`src/rtl/weight_loader_wq_weight_mmap_m_axi_req_arbiter.sv`:
```
// Request arbiter: picks one of NUM_REQ requesters per cycle and forwards it
// to the burst converter. It also keeps an ID FIFO that records the order of grants.
// Ports: clk/reset/clk_en; in_REQ_* are the packed requester inputs and
// out_REQ_READY is the per-requester accept strobe; out_ARB_* with
// in_ARB_READY form the registered converter port; out_RESP_ID* with
// in_RESP_DONE expose and retire the oldest outstanding request owner.
// Macro WEIGHT_LOADER_WQ_ARB_ROUND_ROBIN_EN: defined gives round-robin
// arbitration, undefined (the default) gives fixed priority, lowest index first.
module weight_loader_wq_weight_mmap_m_axi_req_arbiter #(
  parameter int NUM_REQ    = 4,
  parameter int ADDR_WIDTH = 32,
  parameter int ID_DEPTH   = 8,
  parameter int ID_WIDTH   = (NUM_REQ > 1) ? $clog2(NUM_REQ) : 1
) (
  input  logic                          clk,
  input  logic                          reset,
  input  logic                          clk_en,
  input  logic [NUM_REQ*ADDR_WIDTH-1:0] in_REQ_ADDR,
  input  logic [NUM_REQ*32-1:0]         in_REQ_LEN,
  input  logic [NUM_REQ-1:0]            in_REQ_VALID,
  output logic [NUM_REQ-1:0]            out_REQ_READY,
  output logic [ADDR_WIDTH-1:0]         out_ARB_ADDR,
  output logic [31:0]                   out_ARB_LEN,
  output logic                          out_ARB_VALID,
  input  logic                          in_ARB_READY,
  output logic [ID_WIDTH-1:0]           out_RESP_ID,
  output logic                          out_RESP_ID_VALID,
  input  logic                          in_RESP_DONE
);

  localparam int PW = (ID_DEPTH > 1) ? $clog2(ID_DEPTH) : 1;
  localparam int CW = PW + 1;

  logic [ID_WIDTH-1:0] win;
  logic [ID_WIDTH-1:0] id_mem [ID_DEPTH];
  logic [PW-1:0]       wptr;
  logic [PW-1:0]       rptr;
  logic [CW-1:0]       fifo_count;
  logic                full;
  logic                load;
  logic                pop;

`ifdef WEIGHT_LOADER_WQ_ARB_ROUND_ROBIN_EN
  logic [ID_WIDTH-1:0] rr_ptr;
  logic                found;
  int                  idx;

  // Scan starts at rr_ptr and wraps; the first valid requester wins.
  always_comb begin
    win   = '0;
    found = 1'b0;
    idx   = 0;
    for (int k = 0; k < NUM_REQ; k++) begin
      idx = (int'(rr_ptr) + k) % NUM_REQ;
      if (!found && in_REQ_VALID[idx]) begin
        win   = ID_WIDTH'(idx);
        found = 1'b1;
      end
    end
  end

  always_ff @(posedge clk) begin
    if (reset)
      rr_ptr <= '0;
    else if (load)
      rr_ptr <= (int'(win) == NUM_REQ - 1) ? '0 : win + 1'b1;
  end
`else
  // The scan runs downward so that the lowest valid index is the last match and wins.
  always_comb begin
    win = '0;
    for (int i = NUM_REQ - 1; i >= 0; i--)
      if (in_REQ_VALID[i]) win = ID_WIDTH'(i);
  end
`endif

  assign full = (fifo_count == CW'(ID_DEPTH));

  // A full FIFO blocks load even when a pop happens in the same cycle.
  // Reset also forces load low so that the ready strobes stay quiet.
  assign load = ~reset & clk_en & (|in_REQ_VALID)
              & (~out_ARB_VALID | in_ARB_READY) & ~full;

  assign pop = in_RESP_DONE & clk_en & out_RESP_ID_VALID;

  assign out_REQ_READY = load ? (NUM_REQ'(1) << win) : '0;

  assign out_RESP_ID_VALID = (fifo_count != '0);
  assign out_RESP_ID = out_RESP_ID_VALID ? id_mem[rptr] : '0;

  always_ff @(posedge clk) begin
    if (load) id_mem[wptr] <= win;
  end

  always_ff @(posedge clk) begin
    if (reset) begin
      out_ARB_VALID <= 1'b0;
      out_ARB_ADDR  <= '0;
      out_ARB_LEN   <= '0;
      wptr          <= '0;
      rptr          <= '0;
      fifo_count    <= '0;
    end else begin
      if (load) begin
        out_ARB_ADDR  <= in_REQ_ADDR[int'(win)*ADDR_WIDTH +: ADDR_WIDTH];
        out_ARB_LEN   <= in_REQ_LEN[int'(win)*32 +: 32];
        out_ARB_VALID <= 1'b1;
        wptr          <= wptr + 1'b1;
      end else if (out_ARB_VALID & in_ARB_READY & clk_en) begin
        out_ARB_VALID <= 1'b0;
      end
      if (pop) rptr <= rptr + 1'b1;
      if (load & ~pop)
        fifo_count <= fifo_count + 1'b1;
      else if (pop & ~load)
        fifo_count <= fifo_count - 1'b1;
    end
  end

endmodule

```
`config.mk`:
```
export PLATFORM = asap7
export DESIGN_NAME = weight_loader_wq_weight_mmap_m_axi_req_arbiter
export DESIGN_NICKNAME = d
export VERILOG_FILES = /design/src/rtl/weight_loader_wq_weight_mmap_m_axi_req_arbiter.sv
export SDC_FILE = /design/constraint.sdc
export NUM_CORES = 1
export LEC_CHECK = 0
export BUFFER_PORTS_ARGS = -buffer_cell BUFx4_ASAP7_75t_R
export CAP_MARGIN = 10
export CELL_PAD_IN_SITES_DETAIL_PLACEMENT = 0
export CELL_PAD_IN_SITES_GLOBAL_PLACEMENT = 1
export CORE_UTILIZATION = 33
export CORNER = BC
export DETAILED_ROUTE_END_ITERATION = 16
export PLACE_DENSITY_LB_ADDON = 0.08
export SYNTH_ARGS = -nofsm -noshare
export SYNTH_HDL_FRONTEND = slang
export SYNTH_SLANG_ARGS = --single-unit
```
`constraint.sdc`:
```
# times in ps, capacitances in fF
create_clock -name clk -period 190 [get_ports clk]
set_input_delay 19 -clock clk [delete_from_list [all_inputs] [get_ports clk]]
set_output_delay 19 -clock clk [all_outputs]
set_load 2 [all_outputs]
```
==> results.md, run 1 <==
- The run finished, with violations left.
- The final reports fail on setup timing.
- Ranked by total cell area, the synthesized netlist is headed by DFFHQNx1_ASAP7_75t_R 28%, OA21x2_ASAP7_75t_R 16%, AND3x1_ASAP7_75t_R 10%.
- In the final layout, the share of cells above drive strength 1 is 0.606.
- The number of standard cells after synthesis is 827.
- The die footprint is 372 um^2.
- Together, buffers and inverters on the worst path number 2.
- Dividing total power by cell area gives a power density of 15900 nW/um^2.
- 337 I/O pins were placed.
- The family with the most delay on the worst path is flip-flops.
- The cell with the most instances after synthesis is OA21x2_ASAP7_75t_R.
- Once detailed placement completed, the half-perimeter wirelength came to 2500 um.
- STA puts the critical path data required time at 171 ps.
- Registers take 27.4 um^2.
- The synthesized netlist contains 33 unique library cells.
- The root buffer cell chosen for the clock tree is BUFx4_ASAP7_75t_R.
- The highest cell delay on the worst timing path is 45 ps.
- Dividing the synthesized area by the synthesized cell count gives 0.119 um^2.
- The routed length per instance is 2.56 um.
- Once routing completed, OpenROAD measured the worst setup slack at -23.5 ps.
- The most used routing layer is M2.
- In this run the deepest clock path goes through 2 buffers.
- The fraction of M4 tracks used by global routing is 0.0472.
- In the finished design, the share of the clock period the worst path needs comes to 1.12.
- The share of total power dissipated in sequential elements is 0.371.
- Synthesis inferred 94 register bits.
- For this configuration, the core starts out at a cell density of 0.336.
- The number of buffers created by CTS is 9.
- The total overflow left after global routing is 0.
- The pin count of the biggest net entering global routing is 75.
- The transition at the pin with the smallest max-transition slack is 153 ps.
- The max-capacitance violation count is 0.
- The switching part of the total is 0.282.
- Traced cell by cell, the critical path runs through BUFx6f -> NAND2x1 -> OA211x2 -> OR3x1 -> AND3x1 -> BUFx4f.
- In the global route stage, M3 resource usage came out at 0.200.
- The post-detailed-route via-to-cell ratio is 7.18.
- The setup TNS is -1062 ps.
- The H-tree generated during clock tree synthesis spans 3 levels.
- Of the post-synthesis cell area, the dominant cell type holds 0.278.
- The die is 19.3 um wide.
- The time the worst path needs with I/O delays and setup is 214 ps.
- After detailed routing, the total wire length is 3390 um.
- The kind of capture point of the worst setup path is an output pin.
- IR analysis of the VDD net gives a maximum drop of 4650 uV.
- The number of antenna diodes in the final layout is 0.
- The die span in y is 19.3 um.
- In this run the worst path has a maximum fanout of 8.
- The insertion delay to the later sink of the worst-skew pair is 49 ps.
- The pre-antenna-repair detailed-routing pass consisted of 4 iterations.
- The total count of max-transition violations in the final report is 0.
- The proportion of power drawn by combinational gates is 0.414.
- The achievable frequency is 4680 MHz.
- The number of nets with antenna violations after detailed routing is 0.
- The first global-routing pass estimated 4810 um of wire.
- Setup repair after global routing could not meet its margin everywhere.
- The iteration-0 DRC count of the detailed router is 200.
- For this run, the number of Yosys warnings is 1.
- The tightest slew margin relative to the limit is 0.520.
- Of the synthesized area, sequential elements account for 0.278.
- The worst hold path class is in -> reg.
- The worst setup path is launched from a flop.
- The part of the power in the clock network is 0.215.
- Routability-driven placement finished with a final weighted congestion of 0.562.
- The static leakage is 0.105 uW.
- For this run, global-route usage on M2 was measured as 0.210.
- The number of nets at the end of the flow is 1459.
- At the worst endpoint, the arrival time is 195 ps.
- The via count of the first global-routing pass is 9014.
- Clock tree synthesis found a total of 94 sinks.
- The dominant synthesized flop cell is DFFHQNx1_ASAP7_75t_R.
- Of all flip-flops after synthesis, the portion carrying an async set or reset was 0.
- The internal power of the cells is 1690 uW.
- By startpoint and endpoint, the worst setup path is classified as reg -> out.
- The final setup violation count is 84.
- After detailed routing, the number of remaining DRC violations is 0.
- The layout has 1610 filler cells.
- The number of standard-cell rows in the floorplan is 63.
- Compared with the post-synthesis result, the final layout area differs by 50.1%.
- Hold timing on the final database bottoms out at a slack of 4.50 ps.
- For this run, the share of the core covered by cells in the final layout is 0.505.
- In the final layout, the multi-input gates occupy 62.4 um^2.
- In the synthesized netlist, the cells that appear most often are 151 x OA21x2_ASAP7_75t_R, 117 x AND3x1_ASAP7_75t_R, 94 x DFFHQNx1_ASAP7_75t_R.
- The net switching component of the power is 663 uW.
- Across every metal layer, demand over resource in global routing totals 0.105.
- The count of port buffers added during placement is 336.
- The highest-delay cell along the critical path is DFFHQNx1_ASAP7_75t_R.
- The routed layout has 9501 vias.
- The worst clock skew is 2.72 ps.
- After clock tree synthesis, the clock-pin slew on the worst setup and hold paths is 21 ps.
- TritonCTS built the clock tree.
- The cell type with the largest total area after synthesis is DFFHQNx1_ASAP7_75t_R.
- The floorplan core area is 293 um^2.
- The post-synthesis instance area is 98.5 um^2.
- The synthesized net count is 1093.
- The final-report hold violation count came to 0.
-- logic make-up (layout without fill, tap and decap cells) --
kind of cell    after synthesis  in the layout  synth area share
compound gates              342            342             0.403
xor+xnor                      3              3           0.00488
fa+ha+maj                     1              1           0.00207
buf+inv                     172            543             0.106
flops                        94             94             0.278
simple gates                215            215             0.206
-- layout make-up --
| class | count | share of cell area |
|---|---|---|
| repair buffers | 439 | 0.327 |
| clock inverters | 2 | 0.00286 |
| multi-input cells | 561 | 0.422 |
| flip-flops and latches | 94 | 0.185 |
| clock buffers | 14 | 0.0117 |
| well taps | 126 | 0.0248 |
| inverters | 88 | 0.0260 |
-- sequential cells by signal (all words and copies together) (netlist names), named ones only --
signal and flops:
fifo_count 4, out_ARB_LEN 32, rptr 3, out_ARB_ADDR 32, wptr 3, out_ARB_VALID 1
id_mem 16
-- routing by layer --
metal / vias up / routed length [um]
M3: 613 / 1510
M6: 0 / 0
M5: 0 / 306
M4: 245 / 354
M2: 4948 / 1210
M1: 3695 / -
M7: - / 0
-- worst reg2reg max path, delay by kind of cell (launching register included) --
kind	cells	stage delay, ps
AOI/OAI and AO/OA	1	7
buffers and inverters	3	52
DFF	1	41
and+or+nand+nor	4	101
-- power by group through the flow --
stage	registers (uW)	logic (uW)	clock network (uW)
4_1_cts	872	922	513
6_report	872	973	504
3_5_place_dp	901	892	0
5_1_grt	875	1010	532
2_1_floorplan	901	535	0
3_3_place_gp	901	891	0
-- path summary, 6_finish.rpt --
kind,endpoint,from,depth (start not counted),slack (ps)
max,out_RESP_ID[0],flop,6,-24
min,fifo_count[2],reset,4,5
max reg2reg,id_mem[6][1],out_ARB_VALID,8,-22
min reg2reg,id_mem[4][1],id_mem[4][1],1,37
-- cell usage in the layout (no fill, tap or decap), types with 4 or more instances in the layout --
master	count
AND2x2_ASAP7_75t_R	11
AND2x4_ASAP7_75t_R	25
AND3x1_ASAP7_75t_R	117
AND4x1_ASAP7_75t_R	4
AO21x1_ASAP7_75t_R	74
AO222x2_ASAP7_75t_R	15
AO22x1_ASAP7_75t_R	37
AOI21x1_ASAP7_75t_R	5
BUFx12f_ASAP7_75t_R	16
BUFx2_ASAP7_75t_R	5
BUFx3_ASAP7_75t_R	41
BUFx4_ASAP7_75t_R	339
BUFx4f_ASAP7_75t_R	12
BUFx6f_ASAP7_75t_R	38
DFFHQNx1_ASAP7_75t_R	94
INVx1_ASAP7_75t_R	88
NAND2x1_ASAP7_75t_R	17
NOR2x1_ASAP7_75t_R	7
OA211x2_ASAP7_75t_R	24
OA21x2_ASAP7_75t_R	151
OA31x2_ASAP7_75t_R	27
OAI21x1_ASAP7_75t_R	6
OR3x1_ASAP7_75t_R	10
OR4x1_ASAP7_75t_R	5
OR5x1_ASAP7_75t_R	6
-- repair_timing --
action                                  in CTS  in global routing
gates resized for setup                     44                 73
hold endpoints to repair                     3                  0
pin swaps                                   24                 39
setup buffers                                9                 19
endpoints found under the setup margin      47                 89
hold buffers                                 3                  0
gates cloned                                 6                  8
-- metrics by stage --
stage,worst slack (ps),std cells,total power [uW],cell area [um^2]
CTS,-25.6,1302,2310,142
finish,-23.5,1324,2350,148
global placement,-12.1,1270,1790,137
global route,-32.5,1324,2420,148
detailed placement,-12.5,1270,1790,137
floorplan,-17.4,827,1440,98.8
Power figures use the tool's default switching activity.
==> inputs of run 2 (changes only) <==
--- a/config.mk
+++ b/config.mk
@@ -9,6 +9,7 @@
 export CAP_MARGIN = 10
 export CELL_PAD_IN_SITES_DETAIL_PLACEMENT = 0
 export CELL_PAD_IN_SITES_GLOBAL_PLACEMENT = 1
+export CORE_MARGIN = 1.5
 export CORE_UTILIZATION = 33
 export CORNER = BC
 export DETAILED_ROUTE_END_ITERATION = 16
==> run 2 against run 1 <==
The flow still finishes with violations (setup timing). Fmax is 5.8% lower. Sequential power about the same. Register-to-register slack worse by 2 ps. Clock skew is 1.5 ps higher. Via count rose by 0.26%.
==> results.md, run 2 (synthesized netlist as in run 1, its figures left out) <==
- The first-pass detailed-route iteration total is 4 (unchanged).
- The iteration-0 DRC count of the detailed router was 142 (-29%).
- The transition at the pin with the smallest max-transition slack is 136 ps (-17.0 ps).
- The routed length per instance is 2.68 um (+4.9%).
- The clock root buffer is BUFx4_ASAP7_75t_R.
- The data required time at the worst endpoint is 171 ps (about the same).
- The highest cell delay on the worst timing path is 43 ps (about the same).
- The static leakage came to 0.103 uW (-2.3%).
- The die footprint came to 411 um^2 (+11%).
- The tightest slew margin relative to the limit is 0.574 (+0.0531).
- The worst clock skew is 4.21 ps (+1.50 ps).
- The pin count of the biggest net entering global routing is 75 (unchanged).
- The final-report hold violation count is 0 (unchanged).
- The share of final-layout standard cells stronger than drive strength 1 is 0.608 (+0.00164).
- The clock transition at the register clock pins on the worst setup and hold paths after CTS is 24 ps (+2 ps).
- The final antenna diode count is 0 (unchanged).
- Tracing the worst setup path back leads to its startpoint at fifo_count[1].
- The total wire length is 3570 um (+5.3%).
- The total global-route track usage is 0.101 (-0.00397).
- The global-route wire length before repair is 5140 um (+6.7%).
- The count of filler cells inserted in the layout came to 1669 (+3.7%).
- The clock net sink count is 94 (unchanged).
- The most frequent standard cell in the layout excluding fill and tap cells is BUFx4_ASAP7_75t_R.
- The total power per unit cell area is 16000 nW/um^2 (+0.88%).
- The slowest stage of the critical path is the DFFHQNx1_ASAP7_75t_R cell.
- The insertion delay to the later sink of the worst-skew pair came to 52 ps (+3 ps).
- The area taken by multi-input logic gates is 61.2 um^2 (-1.8%).
- The total count of max-transition violations in the final report is 0 (unchanged).
- The wire length on M3 is 1490 um (-1.3%).
- Broken down by cell family, the worst path's largest delay share belongs to simple AND/OR/NAND/NOR gates.
- The maximum number of buffers from clock root to sink was 2 (unchanged).
- The die span in y came to 20.3 um (+5.2%).
- The post-placement cell area is 137 um^2 (+0.11%).
- The final reports fail on setup timing.
- The total via count in the routed design is 9526 (+0.26%).
- The total half-perimeter wirelength after legalization and detailed placement is 2640 um (+5.6%).
- The via count of the first global-routing pass is 8870 (-1.6%).
- The worst min-delay path startpoint is clk_en.
- The max-capacitance violation count is 0 (unchanged).
- The part of the cycle the worst path needs is 1.19 (+0.0697).
- The data arrival time at the worst-slack endpoint was 208 ps (+13 ps).
- The total length of routed M4 wires is 448 um (+27%).
- Among the stages of the critical path, the cell type that occurs most often is BUFx6f_ASAP7_75t_R.
- The kind of capture point of the worst setup path is an output pin.
- The final instance area came to 146 um^2 (-1.2%).
- The die span in x is 20.3 um (+5.2%).
- The storage element area is 27.4 um^2 (unchanged).
- The post-detailed-route via-to-cell ratio is 7.17 (-0.11%).
- The top cell types in the final layout, fill and taps aside, are 338 x BUFx4_ASAP7_75t_R, 151 x OA21x2_ASAP7_75t_R, 117 x AND3x1_ASAP7_75t_R.
- The fraction of the core area covered by cells at the end of the flow is 0.499 (-0.00587).
- The category of the most critical setup path is reg -> out.
- The maximum fanout along the worst path came to 4 (-4).
- The detailed-route DRC error count was 0 (unchanged).
- The initial core utilization is 0.336 (unchanged).
- The area growth from synthesis to layout is 48.4%.
- The peak supply drop is 4310 uV (-7.2%).
- The flow ran to the end, but the final reports show violations.
- The achievable frequency is 4410 MHz (-5.8%).
- The signal on the critical path passes through AND3x4 -> NAND2x2 -> BUFx6f -> AND2x4 -> BUFx6f -> AND3x1 -> BUFx4f.
- The count of port buffers added during placement came to 336 (unchanged).
- The final setup violation count was 70 (-17%).
- The time the worst path needs with I/O delays and setup is 227 ps (+13.2 ps).
- The launching point of the worst reg2reg path is out_ARB_VALID.
- The number of nets with antenna violations after detailed routing is 0 (unchanged).
- The worst setup margin is -36.8 ps (-13.2 ps).
- The I/O pin total came to 337 (unchanged).
- Setup repair after global routing could not meet its margin everywhere.
- The worst hold path class is in -> reg.
- The total buffers and inverters traversed by the critical path is 3 (+1).
- The number of standard-cell rows in the floorplan was 63 (unchanged).
- The number of H-tree levels is 3 (unchanged).
- The number of nets at the end of the flow is 1464 (+0.34%).
- TritonCTS built the clock tree.
- The global-route congestion overflow total is 0 (unchanged).
- In the final layout, the registers with the most flip-flops are out_ARB_ADDR: 32 flops, out_ARB_LEN: 32 flops, id_mem: 16 flops.
- STA classifies the critical path startpoint as a flop.
- The floorplan core area is 293 um^2 (unchanged).
- The pre-CTS setup slack is -10.3 ps (+2.22 ps).
- The final weighted congestion in routability-driven placement was 0.560 (-0.41%).
- The routed length on M2 is 1260 um (+4.3%).
- The number of buffers created by CTS was 9 (unchanged).
## run 2: cell type report
class | count | share of cell area
Clock buffer | 10 | 0.00788
Clock inverter | 6 | 0.00638
Inverter | 88 | 0.0263
Multi-Input combinational cell | 562 | 0.419
Sequential cell | 94 | 0.188
Tap cell | 126 | 0.0251
Timing Repair Buffer | 443 | 0.328
## run 2: final timing paths
| check | endpoint | slack (ps) | depth (start not counted) |
|---|---|---|---|
| max reg2reg | fifo_count[2] | -24 | 10 |
| max | out_REQ_READY[2] | -37 | 7 |
| min reg2reg | id_mem[6][1] | 37 | 1 |
| min | out_ARB_VALID | 4 | 4 |
## run 2: repair_timing
item                       4_1_cts  5_1_grt
setup endpoints to repair       50       97
hold endpoints to repair         3        0
pin swaps                       29       33
hold buffers                     4        0
resized for setup               62       31
cloned                          13        3
setup buffers                   19        9
## run 2: report_power, final
part | internal [uW] | switching, uW
Sequential | 843 | 29.3
Combinational | 609 | 361
Clock | 183 | 317
## run 2: metal layers
layer	track usage	vias to the layer above	share of wire
M1	-	3706	-
M2	0.199	4948	0.35
M3	0.181	641	0.42
M4	0.0606	231	0.13
M5	0.0594	0	0.10
M6	0	0	0
M7	0	-	0
## run 2: tightest hold or removal path: stages
cell and delay (ps):
BUFx4_ASAP7_75t_R 17, AO21x1_ASAP7_75t_R 13, BUFx2_ASAP7_75t_R 12, AOI21x1_ASAP7_75t_R 6
## run 2: through the flow
stage | TNS, ps | total power (uW) | instances | hold WS (ps)
detailed placement | -322 | 1800 | 1271 | 36.4
floorplan | -33.1 | 1440 | 827 | 13.7
global placement | -293 | 1800 | 1271 | 36.2
CTS | -727 | 2340 | 1322 | 1.73
finish | -584 | 2340 | 1329 | 3.95
global route | -979 | 2410 | 1329 | 1.73
==> inputs of run 3 (changes only) <==
--- a/config.mk
+++ b/config.mk
@@ -14,6 +14,7 @@
 export CORNER = BC
 export DETAILED_ROUTE_END_ITERATION = 16
 export PLACE_DENSITY_LB_ADDON = 0.08
+export SKIP_CTS_REPAIR_TIMING = 1
 export SYNTH_ARGS = -nofsm -noshare
 export SYNTH_HDL_FRONTEND = slang
 export SYNTH_SLANG_ARGS = --single-unit
==> run 3 against run 2 <==
The flow still finishes with violations (setup timing). Fmax is 3.0% lower. Worst hold slack better by 0.32 ps. Global-route usage fell by 0.41 points. Sequential power is essentially flat. Sequential share of layout area is 0.30 points higher. Power shrank 1.3%. Critical path depth unchanged. Die area unchanged. Sequential cell count did not move.
==> results.md, run 3 (synthesized netlist as in run 1, its figures left out) <==
- The iteration-0 DRC count of the detailed router is 147 (+3.5%).
- The sequential share of power was 0.377 (+0.005).
- The clock net sink count is 94 (unchanged).
- The proportion of power drawn by combinational gates is 0.407 (-0.007).
- The highest-delay cell along the critical path is DFFHQNx1_ASAP7_75t_R.
- The global-route congestion overflow total came to 0 (unchanged).
- The global-route wire length before repair was 4940 um (-3.8%).
- The I/O pin total is 337 (unchanged).
- STA classifies the critical path startpoint as a flop.
- The setup path with the least slack is of type reg -> out.
- The initial core utilization is 0.336 (unchanged).
- The final setup violation count is 82 (+17%).
- The final antenna diode count came to 0 (unchanged).
- The part of the cycle the worst path needs is 1.23 (+0.0363).
- The checks that failed: setup timing.
- The clock root buffer is BUFx4_ASAP7_75t_R.
- The max-capacitance violation count is 0 (unchanged).
- The first-pass detailed-route iteration total is 4 (unchanged).
- The die span in y was 20.3 um (unchanged).
- The worst clock skew is 4.14 ps (-0.0726 ps).
- The worst min-delay path startpoint is clk_en.
- The total power per unit cell area is 16100 nW/um^2 (+0.30%).
- The maximum number of buffers from clock root to sink was 2 (unchanged).
- The detailed-route DRC error count is 0 (unchanged).
- The maximum fanout along the worst path is 4 (unchanged).
- The clock transition at the register clock pins on the worst setup and hold paths after CTS came to 23 ps (about the same).
- The static leakage is 0.100 uW (-2.6%).
- The die footprint is 411 um^2 (unchanged).
- Leaving out fill and tap cells, the most frequent cell in the layout is BUFx4_ASAP7_75t_R.
- Setup repair after global routing could not meet its margin everywhere.
- The share of final-layout standard cells stronger than drive strength 1 was 0.603 (-0.00479).
- The data arrival time at the worst-slack endpoint is 215 ps (+7 ps).
- The number of nets with antenna violations after detailed routing is 0 (unchanged).
- The number of standard-cell rows in the floorplan came to 63 (unchanged).
- In the final layout, the registers with the most flip-flops are out_ARB_ADDR: 32 flops, out_ARB_LEN: 32 flops, id_mem: 16 flops.
- The part of the power in the clock network is 0.215 (about the same).
- The peak supply drop is 4280 uV (-0.87%).
- The count of port buffers added during placement is 336 (unchanged).
- The flow ran to the end, but the final reports show violations.
- The final weighted congestion in routability-driven placement is 0.560 (unchanged).
- The worst setup margin is -43.7 ps (-6.91 ps).
- The routed length per instance is 2.63 um (-2.0%).
- The data required time at the worst endpoint is 171 ps (about the same).
- The pin count of the biggest net entering global routing came to 75 (unchanged).
- The final-report hold violation count was 0 (unchanged).
- Relative to the synthesized area, the layout overhead comes to 46.1%.
- The library cells used most frequently in the layout, excluding fill and tap cells, are 339 x BUFx4_ASAP7_75t_R, 151 x OA21x2_ASAP7_75t_R, 117 x AND3x1_ASAP7_75t_R.
- The achievable frequency was 4280 MHz (-3.0%).
- The worst hold path class is in -> reg.
- The cell seen most often among critical-path stages is BUFx6f_ASAP7_75t_R.
- The switching part of the total is 0.301 (-0.000906).
- The via count of the first global-routing pass was 8586 (-3.2%).
- The die span in x is 20.3 um (unchanged).
- The post-route non-filler standard cell count is 1317 (-0.90%).
- The internal power of the cells is 1620 uW (-1.1%).
- The total half-perimeter wirelength after legalization and detailed placement is 2640 um (unchanged).
- The kind of capture point of the worst setup path is an output pin.
- The net switching component of the power is 696 uW (-1.6%).
- The floorplan core area came to 293 um^2 (unchanged).
- Walking the worst path, the cells encountered are OR2x2 -> AND4x2 -> BUFx6f -> AND2x4 -> BUFx6f -> AND3x1 -> BUFx4f.
- The post-detailed-route via-to-cell ratio is 7.13 (-0.57%).
- The time the worst path needs with I/O delays and setup came to 234 ps (+6.91 ps).
- The number of H-tree levels is 3 (unchanged).
- In this run the critical register-to-register path is launched from out_ARB_VALID.
- The tightest slew margin relative to the limit is 0.528 (-0.0455).
- The final instance area is 144 um^2 (-1.6%).
- The post-placement cell area is 137 um^2 (unchanged).
- The number of buffers created by CTS was 9 (unchanged).
- The most critical setup path has its startpoint at out_ARB_VALID.
- The transition at the pin with the smallest max-transition slack came to 151 ps (+14.5 ps).
- The number of placed instances with taps included came to 1271 (unchanged).
- The total count of max-transition violations in the final report is 0 (unchanged).
- The number of nets at the end of the flow was 1452 (-0.82%).
- The overall power is 2310 uW (-1.3%).
- The CTS tree is built.
- The smallest hold slack came to 4.27 ps (+0.316 ps).
- The highest cell delay on the worst timing path is 41 ps (-2 ps).
- The total via count in the routed design is 9386 (-1.5%).
- The total wire length is 3470 um (-2.9%).
- The insertion delay to the later sink of the worst-skew pair was 52 ps (about the same).
- The total global-route track usage came to 0.0966 (-0.00414).
run 3: cell count changes in the layout (fill, tap and decap cells not counted):
| cell | change |
|---|---|
| AO21x1_ASAP7_75t_R | +1 |
| AO21x2_ASAP7_75t_R | -1 |
| BUFx10_ASAP7_75t_R | +1 |
| BUFx12f_ASAP7_75t_R | -5 |
| BUFx3_ASAP7_75t_R | +1 |
| BUFx4_ASAP7_75t_R | +1 |
| BUFx4f_ASAP7_75t_R | -4 |
| BUFx6f_ASAP7_75t_R | -5 |
| NAND2x2_ASAP7_75t_R | -1 |
run 3: final cells by class:
type | count | area [um^2]
repair buffers | 432 | 45.8
clock buffers | 10 | 1.15
inverters | 88 | 3.85
clock inverters | 6 | 0.933
multi-input cells | 561 | 61.1
flip-flops and latches | 94 | 27.4
fillers | 1675 | 149
well taps | 126 | 3.67
run 3: per-layer routing:
layer | global-route usage | vias up | wire, um
M1 | - | 3681 | -
M2 | 0.191 | 4867 | 1220
M3 | 0.169 | 599 | 1450
M4 | 0.0606 | 235 | 428
M5 | 0.0598 | 4 | 363
M6 | 0 | 0 | 0
M7 | 0 | - | 0
run 3: path summary, 6_finish.rpt:
kind / end / slack [ps] / cells after the start
setup / recovery: out_REQ_READY[2] / -44 / 7
hold / removal: out_ARB_VALID / 4 / 4
setup reg to reg: out_ARB_LEN[27] / -16 / 8
hold reg to reg: id_mem[6][1] / 37 / 1
run 3: critical path: cells and delay by family (launching register included):
family | cells | cell delay, ps
and+or+nand+nor | 4 | 80
DFF | 1 | 41
buffers and inverters | 3 | 41
run 3: stage by stage:
step | setup TNS, ps | utilization | setup slack, ps
floorplan | -33.1 | - | -17.4
global placement | -293 | 0.468 | -9.86
detailed placement | -322 | 0.468 | -10.3
CTS | -364 | 0.475 | -66.9
global route | -1240 | 0.491 | -52.8
finish | -831 | 0.491 | -43.7
run 3: power by group through the flow:
stage	Sequential (uW)	Clock (uW)	Combinational, uW
after floorplan	901	0	535
after global placement	902	0	895
after detailed placement	902	0	895
after CTS	872	506	897
after global routing	876	528	980
final	872	498	942
